$ cat src/rtl/sys_cmd_pkg.sv
// Shared opcodes, command encoding, FSM states and frame/response lengths
// for the system-control UART command initiator.
package sys_cmd_pkg;

    localparam logic [7:0] OPC_RF_WR  = 8'hAA;
    localparam logic [7:0] OPC_RF_RD  = 8'hBB;
    localparam logic [7:0] OPC_ALU_AB = 8'hCC;
    localparam logic [7:0] OPC_ALU_NO = 8'hDD;

    typedef enum logic [1:0] {
        OP_RF_WR  = 2'd0,
        OP_RF_RD  = 2'd1,
        OP_ALU_AB = 2'd2,
        OP_ALU_NO = 2'd3
    } cmd_op_e;

    typedef enum logic [2:0] {
        ST_IDLE,
        ST_SEND,
        ST_WAIT_BUSY,
        ST_WAIT_DONE,
        ST_RECV
    } state_e;

    function automatic logic [2:0] frame_len(input cmd_op_e op);
        logic [2:0] len;
        unique case (op)
            OP_RF_WR:  len = 3'd3;
            OP_RF_RD:  len = 3'd2;
            OP_ALU_AB: len = 3'd4;
            default:   len = 3'd2;
        endcase
        return len;
    endfunction

    function automatic logic [1:0] rsp_len(input cmd_op_e op);
        logic [1:0] len;
        unique case (op)
            OP_RF_WR: len = 2'd0;
            OP_RF_RD: len = 2'd1;
            default:  len = 2'd2;
        endcase
        return len;
    endfunction

endpackage

$ cat src/rtl/sys_cmd_initiator_frame_builder.sv
// Combinational frame byte select from the registered command fields
// and the current byte index within the frame.
module sys_cmd_frame_builder
    import sys_cmd_pkg::*;
#(
    parameter int WIDTH = 8,
    parameter int ADDR  = 4
) (
    input  cmd_op_e          op_i,
    input  logic [ADDR-1:0]  addr_i,
    input  logic [WIDTH-1:0] a_i,
    input  logic [WIDTH-1:0] b_i,
    input  logic [3:0]       fun_i,
    input  logic [1:0]       idx_i,
    output logic [WIDTH-1:0] byte_o
);

    logic [WIDTH-1:0] addr_b;
    logic [WIDTH-1:0] fun_b;

    assign addr_b = WIDTH'(addr_i);
    assign fun_b  = WIDTH'(fun_i);

    always_comb begin
        byte_o = '0;
        unique case (op_i)
            OP_RF_WR: begin
                unique case (idx_i)
                    2'd0:    byte_o = WIDTH'(OPC_RF_WR);
                    2'd1:    byte_o = addr_b;
                    default: byte_o = a_i;
                endcase
            end
            OP_RF_RD: begin
                byte_o = (idx_i == 2'd0) ? WIDTH'(OPC_RF_RD) : addr_b;
            end
            OP_ALU_AB: begin
                unique case (idx_i)
                    2'd0:    byte_o = WIDTH'(OPC_ALU_AB);
                    2'd1:    byte_o = a_i;
                    2'd2:    byte_o = b_i;
                    default: byte_o = fun_b;
                endcase
            end
            default: begin
                byte_o = (idx_i == 2'd0) ? WIDTH'(OPC_ALU_NO) : fun_b;
            end
        endcase
    end

endmodule

$ cat src/rtl/sys_cmd_initiator.sv
// Host-side command initiator: serializes a command frame to the UART TX
// and assembles the response from UART RX. Optional: CMD_TIMEOUT_EN.
module sys_cmd_initiator
    import sys_cmd_pkg::*;
#(
    parameter int          WIDTH          = 8,
    parameter int          ADDR           = 4,
    parameter int unsigned TIMEOUT_CYCLES = 65535
) (
    input  logic               clk,
    input  logic               reset_n,
    input  logic               cmd_valid_in,
    output logic               cmd_ready_out,
    input  logic [1:0]         cmd_op_in,
    input  logic [ADDR-1:0]    cmd_addr_in,
    input  logic [WIDTH-1:0]   cmd_data_a_in,
    input  logic [WIDTH-1:0]   cmd_data_b_in,
    input  logic [3:0]         cmd_fun_in,
    input  logic               uart_tx_busy_in,
    output logic [WIDTH-1:0]   uart_tx_data_out,
    output logic               uart_tx_data_valid_out,
    input  logic [WIDTH-1:0]   uart_rx_data_in,
    input  logic               uart_rx_data_valid_in,
    output logic [2*WIDTH-1:0] rsp_data_out,
    output logic               rsp_valid_out,
    output logic               rsp_timeout_out
);

    state_e               state_q, state_d;
    cmd_op_e              op_q, op_d;
    logic [ADDR-1:0]      addr_q, addr_d;
    logic [WIDTH-1:0]     a_q, a_d;
    logic [WIDTH-1:0]     b_q, b_d;
    logic [3:0]           fun_q, fun_d;
    logic [1:0]           idx_q, idx_d;
    logic                 rx_cnt_q, rx_cnt_d;
    logic [2*WIDTH-1:0]   rsp_q, rsp_d;
    logic                 rsp_valid_q, rsp_valid_d;
    logic                 tx_valid_q, tx_valid_d;
    logic [WIDTH-1:0]     tx_data_q, tx_data_d;
    logic [WIDTH-1:0]     frame_byte;
    logic                 last_byte;
    logic                 last_rx;

`ifdef CMD_TIMEOUT_EN
    localparam int TW = (TIMEOUT_CYCLES > 2) ? $clog2(TIMEOUT_CYCLES) : 1;
    logic [TW-1:0] tmo_q, tmo_d;
    logic          tmo_pulse_q, tmo_pulse_d;
`endif

    sys_cmd_frame_builder #(
        .WIDTH (WIDTH),
        .ADDR  (ADDR)
    ) u_frame (
        .op_i   (op_q),
        .addr_i (addr_q),
        .a_i    (a_q),
        .b_i    (b_q),
        .fun_i  (fun_q),
        .idx_i  (idx_q),
        .byte_o (frame_byte)
    );

    assign last_byte = ({1'b0, idx_q} + 3'd1) == frame_len(op_q);
    assign last_rx   = ({1'b0, rx_cnt_q} + 2'd1) == rsp_len(op_q);

    always_comb begin
        state_d     = state_q;
        op_d        = op_q;
        addr_d      = addr_q;
        a_d         = a_q;
        b_d         = b_q;
        fun_d       = fun_q;
        idx_d       = idx_q;
        rx_cnt_d    = rx_cnt_q;
        rsp_d       = rsp_q;
        rsp_valid_d = 1'b0;
        tx_valid_d  = 1'b0;
        tx_data_d   = tx_data_q;
`ifdef CMD_TIMEOUT_EN
        tmo_d       = tmo_q;
        tmo_pulse_d = 1'b0;
`endif
        unique case (state_q)
            ST_IDLE: begin
                if (cmd_valid_in) begin
                    op_d    = cmd_op_e'(cmd_op_in);
                    addr_d  = cmd_addr_in;
                    a_d     = cmd_data_a_in;
                    b_d     = cmd_data_b_in;
                    fun_d   = cmd_fun_in;
                    idx_d   = 2'd0;
                    state_d = ST_SEND;
                end
            end
            ST_SEND: begin
                if (!uart_tx_busy_in) begin
                    tx_valid_d = 1'b1;
                    tx_data_d  = frame_byte;
                    state_d    = ST_WAIT_BUSY;
                end
            end
            ST_WAIT_BUSY: begin
                if (uart_tx_busy_in) begin
                    state_d = ST_WAIT_DONE;
                end
            end
            ST_WAIT_DONE: begin
                if (!uart_tx_busy_in) begin
                    if (!last_byte) begin
                        idx_d   = idx_q + 2'd1;
                        state_d = ST_SEND;
                    end else if (rsp_len(op_q) == 2'd0) begin
                        state_d = ST_IDLE;
                    end else begin
                        rx_cnt_d = 1'b0;
                        state_d  = ST_RECV;
`ifdef CMD_TIMEOUT_EN
                        tmo_d    = '0;
`endif
                    end
                end
            end
            ST_RECV: begin
                if (uart_rx_data_valid_in) begin
                    // first byte of a response also clears the upper half
                    if (!rx_cnt_q) begin
                        rsp_d = {{WIDTH{1'b0}}, uart_rx_data_in};
                    end else begin
                        rsp_d[2*WIDTH-1:WIDTH] = uart_rx_data_in;
                    end
`ifdef CMD_TIMEOUT_EN
                    tmo_d = '0;
`endif
                    if (last_rx) begin
                        rsp_valid_d = 1'b1;
                        state_d     = ST_IDLE;
                    end else begin
                        rx_cnt_d = 1'b1;
                    end
                end
`ifdef CMD_TIMEOUT_EN
                else if (tmo_q == TW'(TIMEOUT_CYCLES - 1)) begin
                    tmo_pulse_d = 1'b1;
                    state_d     = ST_IDLE;
                end else begin
                    tmo_d = tmo_q + 1'b1;
                end
`endif
            end
            default: begin
                state_d = ST_IDLE;
            end
        endcase
    end

    always_ff @(posedge clk or negedge reset_n) begin
        if (!reset_n) begin
            state_q     <= ST_IDLE;
            op_q        <= OP_RF_WR;
            addr_q      <= '0;
            a_q         <= '0;
            b_q         <= '0;
            fun_q       <= '0;
            idx_q       <= '0;
            rx_cnt_q    <= 1'b0;
            rsp_q       <= '0;
            rsp_valid_q <= 1'b0;
            tx_valid_q  <= 1'b0;
            tx_data_q   <= '0;
        end else begin
            state_q     <= state_d;
            op_q        <= op_d;
            addr_q      <= addr_d;
            a_q         <= a_d;
            b_q         <= b_d;
            fun_q       <= fun_d;
            idx_q       <= idx_d;
            rx_cnt_q    <= rx_cnt_d;
            rsp_q       <= rsp_d;
            rsp_valid_q <= rsp_valid_d;
            tx_valid_q  <= tx_valid_d;
            tx_data_q   <= tx_data_d;
        end
    end

`ifdef CMD_TIMEOUT_EN
    always_ff @(posedge clk or negedge reset_n) begin
        if (!reset_n) begin
            tmo_q       <= '0;
            tmo_pulse_q <= 1'b0;
        end else begin
            tmo_q       <= tmo_d;
            tmo_pulse_q <= tmo_pulse_d;
        end
    end

    assign rsp_timeout_out = tmo_pulse_q;
`else
    assign rsp_timeout_out = 1'b0;
`endif

    assign cmd_ready_out          = (state_q == ST_IDLE);
    assign uart_tx_data_out       = tx_data_q;
    assign uart_tx_data_valid_out = tx_valid_q;
    assign rsp_data_out           = rsp_q;
    assign rsp_valid_out          = rsp_valid_q;

endmodule

$ cat config.mk
export PLATFORM = asap7
export DESIGN_NAME = sys_cmd_initiator
export DESIGN_NICKNAME = d
export VERILOG_FILES = /design/src/rtl/sys_cmd_pkg.sv /design/src/rtl/sys_cmd_initiator_frame_builder.sv /design/src/rtl/sys_cmd_initiator.sv
export SDC_FILE = /design/constraint.sdc
export NUM_CORES = 1
export LEC_CHECK = 0
export CAP_MARGIN = 20
export CORE_ASPECT_RATIO = 2
export CORE_MARGIN = 1
export CORE_UTILIZATION = 55
export CORNER = TC
export DETAILED_ROUTE_END_ITERATION = 8
export DONT_BUFFER_PORTS = 1
export PLACE_DENSITY = 0.75
export SYNTH_ARGS = -nofsm -noshare
export SYNTH_HDL_FRONTEND = slang
export SYNTH_SLANG_ARGS = --single-unit
$ cat constraint.sdc
# times in ps, capacitances in fF
create_clock -name clk -period 250 [get_ports clk]
set_input_delay 25 -clock clk [delete_from_list [all_inputs] [get_ports clk]]
set_output_delay 25 -clock clk [all_outputs]
set_load 10 [all_outputs]
After elaboration in Yosys (flattened, before gate mapping)
Cells that the tools add are included.
- flip-flop bits (word level): 58
- bits of input ports: 39
- output and inout bits: 28
- word-level logic and storage cells: 86
- add/sub/neg operators: 3
- equality and inequality tests: 20
- muxes and demuxes: 35
- bitwise operators: 2
- reductions and logical operators: 13
- operator list (kind ; count):
    case mux 8 bit (3 select lines) ; 2
    two-way mux 3 bit ; 8
    two-way mux 8 bit ; 3
    != test 2 bit (second input constant) ; 10
    case mux 8 bit (2 select lines) ; 1
    case mux 3 bit (5 select lines) ; 1
    two-way mux 2 bit ; 6
    AND reduction 6 bit ; 2
    two-way mux 1 bit ; 10
    case mux 2 bit (2 select lines) ; 2
    equality test 3 x 2 -> 1 bit (second input constant) ; 2
    logical NOT 2 bit ; 3
    case mux 3 bit (2 select lines) ; 1
    AND reduction 2 bit ; 3
    equality test 2 x 1 -> 1 bit (second input constant) ; 2
    equality test 2 bit (second input constant) ; 2
    AND reduction 4 bit ; 1
    nonzero test 2 bit ; 2
    adder 2 x 1 -> 3 bit (second input constant) ; 1
    equality test 3 x 1 -> 1 bit (second input constant) ; 1
    equality test 3 bit ; 1
    equality test 3 bit (second input constant) ; 1
    logical NOT 3 bit ; 1
    AND reduction 3 bit ; 1
    5 further kinds ; 6

Logic depth before layout (Yosys ltp)
Gate-level depths: netlist of run 1.
- depth after elaboration: 11
- gate-level depth with buffers: 8
- depth with buffers taken out: 6

Hierarchy
From an unflattened synthesis of run 1, not the netlist that was laid out.
- cells, all modules: 343
- area, all modules: 47.545 um^2
- modules (own cells, without submodules) (module ; instances ; cells an instance ; area each (um^2) ; sequential area each (um^2)):
    sys_cmd_initiator ; 1 ; 279 ; 40.591 ; 21.987
    sys_cmd_frame_builder ; 1 ; 64 ; 6.955 ; 0.000

Least setup slack after synthesis of run 1
Ideal clock, no wire load.
- path type: flip-flop to flip-flop
- start: register op_q[0]
- end: register state_q[2]
- library setup time: 24.0 ps
- arrival: 240.6 ps
- data required time: 226.0 ps
- setup slack: -14.6 ps
- stages on the path, launching flop included: 6
- path buffers: 0
- period minus slack after synthesis: 264.6 ps
- cell sequence: DFFASRHQNx1 > INVx1 > OR3x1 > AND2x2 > OR5x1 > NAND2x1
- longest elaborated chain between the ends: 10
- elaborated cells between the ends (all ways): 17
- classes of those cells: 5 x eq/ne; 9 x mux; 3 x reduce/logical
- ends and longest elaborated chain (element ; line ; source):
    start: declaration ; sys_cmd_initiator.sv:30 ; cmd_op_e op_q, op_d;
    start signal: assignment ; sys_cmd_initiator.sv:173 ; op_q <= op_d;
    equality test 2 x 1 -> 1 bit or logical NOT 2 bit (tied branches) ; sys_cmd_pkg.sv:38, sys_cmd_pkg.sv:27 ;
    case mux 2 bit (2 select lines) ; sys_cmd_pkg.sv:38 ; unique case (op)
    two-way mux 2 bit ; sys_cmd_initiator.sv:110 ; if (!last_byte) begin
    two-way mux 2 bit ; sys_cmd_initiator.sv:109 ; if (!uart_tx_busy_in) begin
    two-way mux 2 bit ; sys_cmd_initiator.sv:84 ; unique case (state_q)
    logical NOT 2 bit ; sys_cmd_initiator.sv:113 ; end else if (rsp_len(op_q) == 2'd0) begin
    two-way mux 3 bit ; sys_cmd_initiator.sv:113 ;
    two-way mux 3 bit ; sys_cmd_initiator.sv:110 ;
    two-way mux 3 bit ; sys_cmd_initiator.sv:109 ;
    case mux 3 bit (5 select lines) ; sys_cmd_initiator.sv:84 ;
    end signal: assignment ; sys_cmd_initiator.sv:172 ; state_q <= state_d;
    end: declaration ; sys_cmd_initiator.sv:29 ; state_e state_q, state_d;
Parallel ways exist; a longest one is shown, timed or not. The select of a mux whose other input is x is not followed.
A chain may end at the register's enable or synchronous reset.

Worst setup path in the final report of run 1
- start: register idx_q[0]
- end: register tx_data_q[0] (netlist: uart_tx_data_out[0])
- longest elaborated chain between the ends: 3
- elaborated cells between the ends (all ways): 8
- classes of those cells: 2 x eq/ne; 5 x mux; 1 x reduce/logical
- ends and longest elaborated chain (element ; line ; source):
    start: declaration ; sys_cmd_initiator.sv:35 ; logic [1:0] idx_q, idx_d;
    start signal: assignment ; sys_cmd_initiator.sv:178 ; idx_q <= idx_d;
    equality test 2 bit (tied with other cells) ; sys_cmd_initiator_frame_builder.sv:38 ; unique case (idx_i)
    case mux 8 bit (3 select lines) (tied with other cells) ; sys_cmd_initiator_frame_builder.sv:38 ;
    case mux 8 bit (3 select lines) (*) ; sys_cmd_initiator_frame_builder.sv:26 ; unique case (op_i)
    end signal: assignment ; sys_cmd_initiator.sv:183 ; tx_data_q <= tx_data_d;
    end: declaration ; sys_cmd_initiator.sv:40 ; logic [WIDTH-1:0] tx_data_q, tx_data_d;
Mark *: on every way between the ends. The rest lies on a longest branch, timed or not.

==> results of run 1 <==
## stage by stage
| stage | power [uW] | instance area [um^2] | instances |
|---|---|---|---|
| after global placement | 1410 | 52.2 | 488 |
| after floorplan | 1240 | 46.5 | 368 |
| after CTS | 1710 | 61.8 | 605 |
| final | 1730 | 62.1 | 607 |
| after detailed placement | 1420 | 52.2 | 488 |
| after global routing | 1780 | 62.1 | 607 |
## cells in the mapped netlist (all sizes together) (2+ instances only)
master	n
OAI22	2
AND2	12
DFFASRHQN	58
OR2	2
OR4	2
INV	42
BUF	18
AO22	4
NOR2	29
OR3	13
AO21	56
OAI21	5
OA211	3
OA21	17
AOI21	4
AO32	2
AO221	3
AND3	18
NAND2	9
## power groups by stage
stage / sequential [uW] / combinational [uW] / clock, uW
after floorplan: 521 / 723 / 0
after global placement: 534 / 873 / 0
after detailed placement: 536 / 882 / 0
after CTS: 528 / 944 / 238
after global routing: 533 / 997 / 248
final: 526 / 967 / 237
## worst max-delay path by stage
stage                         from                  end  cells past startpoint
final                     idx_q[0]  uart_tx_data_out[0]                      6
after global routing      idx_q[0]  uart_tx_data_out[0]                      5
after CTS                 idx_q[0]  uart_tx_data_out[0]                      6
after global placement     op_q[1]  uart_tx_data_out[0]                      5
after detailed placement   op_q[1]  uart_tx_data_out[0]                      5
after floorplan           idx_q[0]           state_q[2]                      5
## kinds of logic (layout without fill, tap and decap cells)
| group | Yosys count | after routing | synth area share, % |
|---|---|---|---|
| adders and majority gates | 1 | 1 | 0.298 |
| other | 2 | 59 | 0.199 |
| AOI/OAI and AO/OA | 100 | 100 | 23.3 |
| buffers and inverters | 60 | 207 | 7.56 |
| DFF | 58 | 58 | 50.0 |
| and+or+nand+nor | 89 | 89 | 18.3 |
| xor gates and xnor gates | 1 | 1 | 0.398 |
## timing repair
item	CTS	global route
hold buffers	98	1
gates resized for setup	3	2
hold endpoints to repair	106	1
setup endpoints to repair	5	10
setup buffers	5	1
pin swaps	5	1
## area by class of cell
class	count	area [um^2]
clock buffer	14	1.91
fill	352	15.7
inverter	42	1.90
multi-input combinational	191	18.7
sequential	58	22.0
tap	92	2.68
tie	59	2.58
timing repair buffer	151	12.3
## flip-flops by register name (all words and copies together) (netlist names), 2 cells and up
register	count
uart_tx_data_out	8
fun_q	4
a_q	8
rsp_data_out	16
b_q	8
state_q	3
idx_q	2
addr_q	4
op_q	2
## placed cells by master, fill, tap and decap left out, types with 5 or more instances in the layout
| cell | n |
|---|---|
| BUFx4_ASAP7_75t_R | 9 |
| AO21x1_ASAP7_75t_R | 56 |
| BUFx6f_ASAP7_75t_R | 10 |
| NAND2x1_ASAP7_75t_R | 9 |
| TIEHIx1_ASAP7_75t_R | 58 |
| AND3x1_ASAP7_75t_R | 15 |
| OR3x1_ASAP7_75t_R | 13 |
| OAI21x1_ASAP7_75t_R | 5 |
| INVx1_ASAP7_75t_R | 39 |
| NOR2x1_ASAP7_75t_R | 29 |
| BUFx3_ASAP7_75t_R | 42 |
| AND2x2_ASAP7_75t_R | 10 |
| BUFx2_ASAP7_75t_R | 99 |
| OA21x2_ASAP7_75t_R | 17 |
| DFFASRHQNx1_ASAP7_75t_R | 58 |
## metal layers
layer / GRT usage (%) / wire length [um] / vias up
M7: 0 / 0 / -
M6: 0 / 0 / 0
M5: 4.91 / 46 / 0
M4: 3.39 / 81 / 47
M3: 26.7 / 587 / 188
M2: 17.3 / 287 / 1924
M1: - / - / 1386
## worst register-to-register path, stage by stage (launching register included)
cell                     delay, ps
DFFASRHQNx1_ASAP7_75t_R         78
BUFx3_ASAP7_75t_R               36
AND2x4_ASAP7_75t_R              23
AO211x2_ASAP7_75t_R             22
AO32x1_ASAP7_75t_R              28
OA211x2_ASAP7_75t_R             36
AOI21x1_ASAP7_75t_R             13
==> metrics.md, run 1 <==
| Metric | Value |
|---|---|
| Top cell type's share of synthesized area | 50.0% |
| Top cell type by total area after synthesis | DFFASRHQNx1_ASAP7_75t_R |
| Setup clock skew after layout | 4.21 ps |
| Crit start category | register |
| Post-Synthesis Cell Area | 44.0 um^2 |
| Final Wtd Congestion | 0.524 |
| Status | complete, but fails checks |
| Comb pwr share | 55.9% |
| Final net count | 551 |
| Count of input and output buffers | 0 |
| Cell with the biggest individual delay on the critical path | DFFASRHQNx1_ASAP7_75t_R |
| Sequential share of power | 30.4% |
| Hold_sp | uart_rx_data_in[6] |
| TritonCTS clock tree | built |
| Beginning of the worst register-to-register path | idx_q[0] |
| Worst-case setup margin in the final layout | -4.94 ps |
| Max-slew violation count | 0 |
| Hold Crit Endpoint | rsp_data_out[6] |
| Critical path capture point type | register |
| Async SR Flop Fraction | 100% |
| Cell-by-cell listing of the critical path | BUFx3 -> AND2x4 -> AO211x2 -> AO32x1 -> OA211x2 -> AOI21x1 |
| Switching share of power | 41.5% |
| Crit path max-delay family | compound AO/OA/AOI/OAI gates |
| Die span in x | 8.32 um |
| Final cycle utilization of the critical path | 102% |
| Maximum fanout along the worst path | 7 |
| Final setup fails | 4 |
| Yosys Warn Count | 1 |
| VDD IR-drop max | 5.43 mV |
| Iteration-0 DRC Markers | 37 |
| CTS max path bufs | 2 |
| Start-to-end type of the worst setup path | reg2reg |
| Pre-CTS setup slack | -9.19 ps |
| Synthesis-stage register bit count | 58 |
| Detailed-route wire length | 1000 um |
| Final number of hold-violating endpoints | 0 |
| Worst R2R End | uart_tx_data_out[0] |
| Number of H-tree levels | 3 |
| Final HPWL from detailed placement | 680 um |
| Number of antenna-violating nets in the routed design | 0 |
| Register-to-Register Setup Slack | -5 ps |
| Class of the most critical hold timing path | in2reg |
| Area Overhead vs Synth | 41.2% |
| Violations in the final reports | setup timing |
| Number of optimization iterations in the first detailed-route pass | 4 |
| Setup repair after global routing missed its margin | yes |
| Core region area | 77.8 um^2 |
| Chip height | 14.6 um |
| Synthesized area divided by synthesized cell count | 0.141 um^2 |
| Clk pwr share | 13.7% |
| Summed negative setup slack over all endpoints | -8.43 ps |
| Maximum operating frequency | 3920 MHz |
| DRC violation count after routing | 0 |
| Cell count of the worst reg-to-reg path | 6 |
| Via-per-instance ratio | 5.84 |
| Signal arrival time at the worst endpoint | 297 ps |
| Maximum cell stage delay along the critical path | 78 ps |
| Leakage power total | 0.0438 uW |
| Starting density of the core | 56.5% |
| Antenna cells | 0 |
| Clk Latency, worst-skew pair | 61 ps |
| Global-route wire length before repair | 1630 um |
| Sinks on Clock Net | 58 |
| Hold Worst Slack | 4.23 ps |
| Pin count of the biggest net entering global routing | 59 |
| Max-Slew Margin vs Limit | 23.8% |
| Worst hold path cell count | 3 |
| Number of top-level pins | 67 |
| Largest cells by area after synthesis | DFFASRHQNx1_ASAP7_75t_R, AO21x1_ASAP7_75t_R, NOR2x1_ASAP7_75t_R |
| Worst Path Buf+Inv | 1 |
| Switching power | 717 uW |
| Minimum clock period after layout | 255 ps |
| Row count | 46 |
| Number of instances in the synthesized netlist | 311 |
| Root buffer cell | BUFx4_ASAP7_75t_R |
| Pwr/cell area | 27800 mW/mm^2 |
| Count of different cell masters after synthesis | 36 |
| Post-DR wirelength/cell | 1.65 um |
| Most used DFF post-synth | DFFASRHQNx1_ASAP7_75t_R |
| Share of final-layout standard cells stronger than drive strength 1 | 40.6% |
| Number of global-route vias before repair | 3664 |
| Critical path required time | 292 ps |
| CTS Buf Count | 9 |
| Internal power summed over all cells | 1010 uW |
| DIE AREA | 122 um^2 |
| Clock-pin slew reported for the worst setup and hold paths after clock tree synthesis | 20 ps |
| Vias post-DR | 3545 |
| Maximum Capacitance Violations | 0 |
| Portion of the post-synthesis area used by sequential elements | 50.0% |
| GRT Residual Overflow | 0 |
| Overall global routing resource usage | 10.9% |
| Worst Tran Pin Value | 244 ps |
| Utilization after layout | 79.8% |
(Power assumes the default switching activity.)
==> run 2: changes to the inputs <==
--- a/config.mk
+++ b/config.mk
@@ -5,14 +5,15 @@
 export SDC_FILE = /design/constraint.sdc
 export NUM_CORES = 1
 export LEC_CHECK = 0
-export CAP_MARGIN = 20
 export CORE_ASPECT_RATIO = 2
 export CORE_MARGIN = 1
-export CORE_UTILIZATION = 55
+export CORE_UTILIZATION = 57
 export CORNER = TC
 export DETAILED_ROUTE_END_ITERATION = 8
 export DONT_BUFFER_PORTS = 1
-export PLACE_DENSITY = 0.75
+export PLACE_DENSITY = 0.77
 export SYNTH_ARGS = -nofsm -noshare
 export SYNTH_HDL_FRONTEND = slang
+export SYNTH_HIERARCHICAL = 1
+export SYNTH_MINIMUM_KEEP_SIZE = 0
 export SYNTH_SLANG_ARGS = --single-unit
==> metrics.md, run 2 <==
| Metric | Value |
|---|---|
| Status | completed (was complete, but fails checks) |
| Pin count of the biggest net entering global routing | 59 (unchanged) |
| Detailed-route wire length | 1040 um (was 1000 um) |
| Synth cell count leaders | INVx1_ASAP7_75t_R, DFFASRHQNx1_ASAP7_75t_R, AO21x1_ASAP7_75t_R (was DFFASRHQNx1_ASAP7_75t_R, AO21x1_ASAP7_75t_R, INVx1_ASAP7_75t_R) |
| CTS Buf Count | 9 (unchanged) |
| Leakage power total | 0.0433 uW (was 0.0438 uW) |
| Final number of hold-violating endpoints | 0 (unchanged) |
| Number of optimization iterations in the first detailed-route pass | 4 (unchanged) |
| Start-to-end type of the worst setup path | reg2reg (unchanged) |
| M3 Wirelength | 613 um (was 587 um) |
| Maximum fanout along the worst path | 3 (was 7) |
| Max-Slew Margin vs Limit | 20.6% (was 23.8%) |
| Critical path required time | 292 ps (about the same) |
| Pwr/cell area | 25500 mW/mm^2 (was 27800 mW/mm^2) |
| Post-DR wirelength/cell | 1.70 um (was 1.65 um) |
| Most used standard cell by instance count after synthesis | INVx1_ASAP7_75t_R (was DFFASRHQNx1_ASAP7_75t_R) |
| Core region area | 81.5 um^2 (was 77.8 um^2) |
| CTS max path bufs | 2 (unchanged) |
| Overall global routing resource usage | 10.3% (was 10.9%) |
| Largest cells by area after synthesis | DFFASRHQNx1_ASAP7_75t_R, AO21x1_ASAP7_75t_R, INVx1_ASAP7_75t_R (was DFFASRHQNx1_ASAP7_75t_R, AO21x1_ASAP7_75t_R, NOR2x1_ASAP7_75t_R) |
| Global-route wire length before repair | 1620 um (was 1630 um) |
| M2 WL | 267 um (was 287 um) |
| Most frequent standard cell in the layout excluding fill and tap cells | BUFx2_ASAP7_75t_R (unchanged) |
| Count of input and output buffers | 0 (unchanged) |
| Final Wtd Congestion | 0.568 (was 0.524) |
| Number of top-level pins | 67 (unchanged) |
| Top cell type by total area after synthesis | DFFASRHQNx1_ASAP7_75t_R (unchanged) |
| Post-Synthesis Cell Area | 47.5 um^2 (was 44.0 um^2) |
| Final net count | 551 (unchanged) |
| Async SR Flop Fraction | 100% (unchanged) |
| Number of antenna-violating nets in the routed design | 0 (unchanged) |
| Number of cells in the design after placement | 512 (was 488) |
| DRC violation count after routing | 0 (unchanged) |
| Area after detailed placement | 53.3 um^2 (was 52.2 um^2) |
| Post-route standard cell area excluding fillers | 61.3 um^2 (was 62.1 um^2) |
| Iteration-0 DRC Markers | 72 (was 37) |
| Number of H-tree levels | 3 (unchanged) |
| Minimum clock period after layout | 245 ps (was 255 ps) |
| Row count | 47 (was 46) |
| Grt peak-use layer | M3 (unchanged) |
| Starting density of the core | 58.3% (was 56.5%) |
| Clk Latency, worst-skew pair | 60 ps (was 61 ps) |
| Worst-case setup margin in the final layout | 5.16 ps (was -4.94 ps) |
| TritonCTS clock tree | built (unchanged) |
| Yosys Warn Count | 33 (was 1) |
| Antenna cells | 0 (unchanged) |
| Pre-CTS setup slack | 6.67 ps (was -9.19 ps) |
| GRT Residual Overflow | 0 (unchanged) |
| Final HPWL from detailed placement | 726 um (was 680 um) |
| Global Route M2 Usage | 16.8% (was 17.3%) |
| Signal arrival time at the worst endpoint | 287 ps (was 297 ps) |
| Crit start category | register (unchanged) |
| Synthesized area divided by synthesized cell count | 0.139 um^2 (was 0.141 um^2) |
| Wire length on M4 | 101 um (was 81 um) |
| Clock-pin slew reported for the worst setup and hold paths after clock tree synthesis | 19 ps (was 20 ps) |
| Area Overhead vs Synth | 28.9% (was 41.2%) |
| Maximum Capacitance Violations | 0 (unchanged) |
| Share of final-layout standard cells stronger than drive strength 1 | 42.6% (was 40.6%) |
| Sinks on Clock Net | 58 (unchanged) |
| Most used DFF post-synth | DFFASRHQNx1_ASAP7_75t_R (unchanged) |
| Setup repair after global routing missed its margin | yes (unchanged) |
| Class of the most critical hold timing path | in2reg (unchanged) |
| DIE AREA | 126 um^2 (was 122 um^2) |
| M4 track utilization from global routing | 3.87% (was 3.39%) |
| Final cycle utilization of the critical path | 97.9% (was 102%) |
| VDD IR-drop max | 5.16 mV (was 5.43 mV) |
| Largest register FFs | 16 (unchanged) |
| Maximum operating frequency | 4080 MHz (was 3920 MHz) |
| Global Route M3 Usage | 24.5% (was 26.7%) |
| Setup clock skew after layout | 3.39 ps (was 4.21 ps) |
| Root buffer cell | BUFx4_ASAP7_75t_R (unchanged) |
| Final non-filler cell total | 611 (was 607) |
| Via-per-instance ratio | 6.06 (was 5.84) |
| Utilization after layout | 75.1% (was 79.8%) |
| Top cell type's share of synthesized area | 46.2% (was 50.0%) |
| Worst Tran Pin Value | 254 ps (was 244 ps) |
| Portion of the post-synthesis area used by sequential elements | 46.2% (was 50.0%) |
| Synthesis-stage register bit count | 58 (unchanged) |
| Count of different cell masters after synthesis | 40 (was 36) |
| Critical path capture point type | register (unchanged) |
| Vias post-DR | 3702 (was 3545) |
| Max-slew violation count | 0 (unchanged) |
| Final setup fails | 0 (was 4) |
| Most used cells in the layout excluding fill and tap cells | BUFx2_ASAP7_75t_R, INVx1_ASAP7_75t_R, DFFASRHQNx1_ASAP7_75t_R, TIEHIx1_ASAP7_75t_R, AO21x1_ASAP7_75t_R (was BUFx2_ASAP7_75t_R, DFFASRHQNx1_ASAP7_75t_R, TIEHIx1_ASAP7_75t_R) |
| Die span in x | 8.46 um (was 8.32 um) |
| Chip height | 14.9 um (was 14.6 um) |
| Number of global-route vias before repair | 3634 (was 3664) |
| Number of instances in the synthesized netlist | 343 (was 311) |
-- run 2: worst paths after layout --
| kind | start | endpoint | slack, ps | cells after the start |
|---|---|---|---|---|
| max | idx_q[0] | state_q[2] | 5 | 5 |
| min | cmd_data_a_in[0] | a_q[0] | 3 | 3 |
| max reg2reg | idx_q[0] | state_q[2] | 5 | 5 |
| min reg2reg | a_q[1] | a_q[1] | 77 | 2 |
| max in group asynchronous | reset_n | state_q[2] | 187 | 1 |
| min in group asynchronous | reset_n | b_q[4] | 11 | 1 |
-- run 2: what timing repair did --
action / in CTS / in global routing
hold endpoints to repair: 104 / 2
hold buffers: 78 / 2
resized for setup: 0 / 3
setup endpoints to repair: 0 / 6
setup buffers: 0 / 1
-- run 2: power breakdown --
group	internal [uW]	switching, uW	leakage, uW
sequential	400	68.0	0.00962
clock	121	95.9	0.00214
combinational	400	481	0.0315
-- run 2: layout make-up --
type | instances | area (um^2)
clock buffer | 15 | 1.69
clock inverter | 1 | 0.0729
fill | 377 | 20.3
inverter | 70 | 3.25
multi-input combinational | 194 | 19.3
sequential | 58 | 22.0
tap | 94 | 2.74
tie | 59 | 2.58
timing repair buffer | 120 | 9.61
-- run 2: per-layer routing --
layer	part of all wire [%]	up-vias
M1	-	1388
M2	26	1973
M3	59	280
M4	9.7	61
M5	5.4	0
M6	0	0
M7	0	-
-- run 2: stage by stage --
| stage | TNS, ps | total power [uW] | hold slack (ps) |
|---|---|---|---|
| after floorplan | 0 | 1210 | 3.84 |
| after CTS | 0 | 1550 | 1.77 |
| after global routing | -0.998 | 1610 | 0.0178 |
| final | 0 | 1560 | 3.15 |
| after global placement | 0 | 1280 | 5.01 |
| after detailed placement | 0 | 1290 | 5.07 |
-- run 2: kinds of logic (layout without fill, tap and decap cells) --
logic type / Yosys count / in the layout / synth area share [%]
AO/OA/AOI/OAI: 101 / 101 / 22.1
adder cells (fa/ha/maj): 1 / 1 / 0.276
buffers and inverters: 90 / 206 / 13.2
AND/OR/NAND/NOR: 89 / 90 / 17.3
XOR/XNOR: 2 / 2 / 0.675
flip-flops: 58 / 58 / 46.2
other: 2 / 59 / 0.184
-- run 2: worst max-delay path, cell delays in order (launching register included) --
cell and delay (ps):
DFFASRHQNx1_ASAP7_75t_R 75, XOR2x2_ASAP7_75t_R 34, OR3x1_ASAP7_75t_R 33, AND2x2_ASAP7_75t_R 26, OR4x1_ASAP7_75t_R 44, NAND2x1_ASAP7_75t_R 14
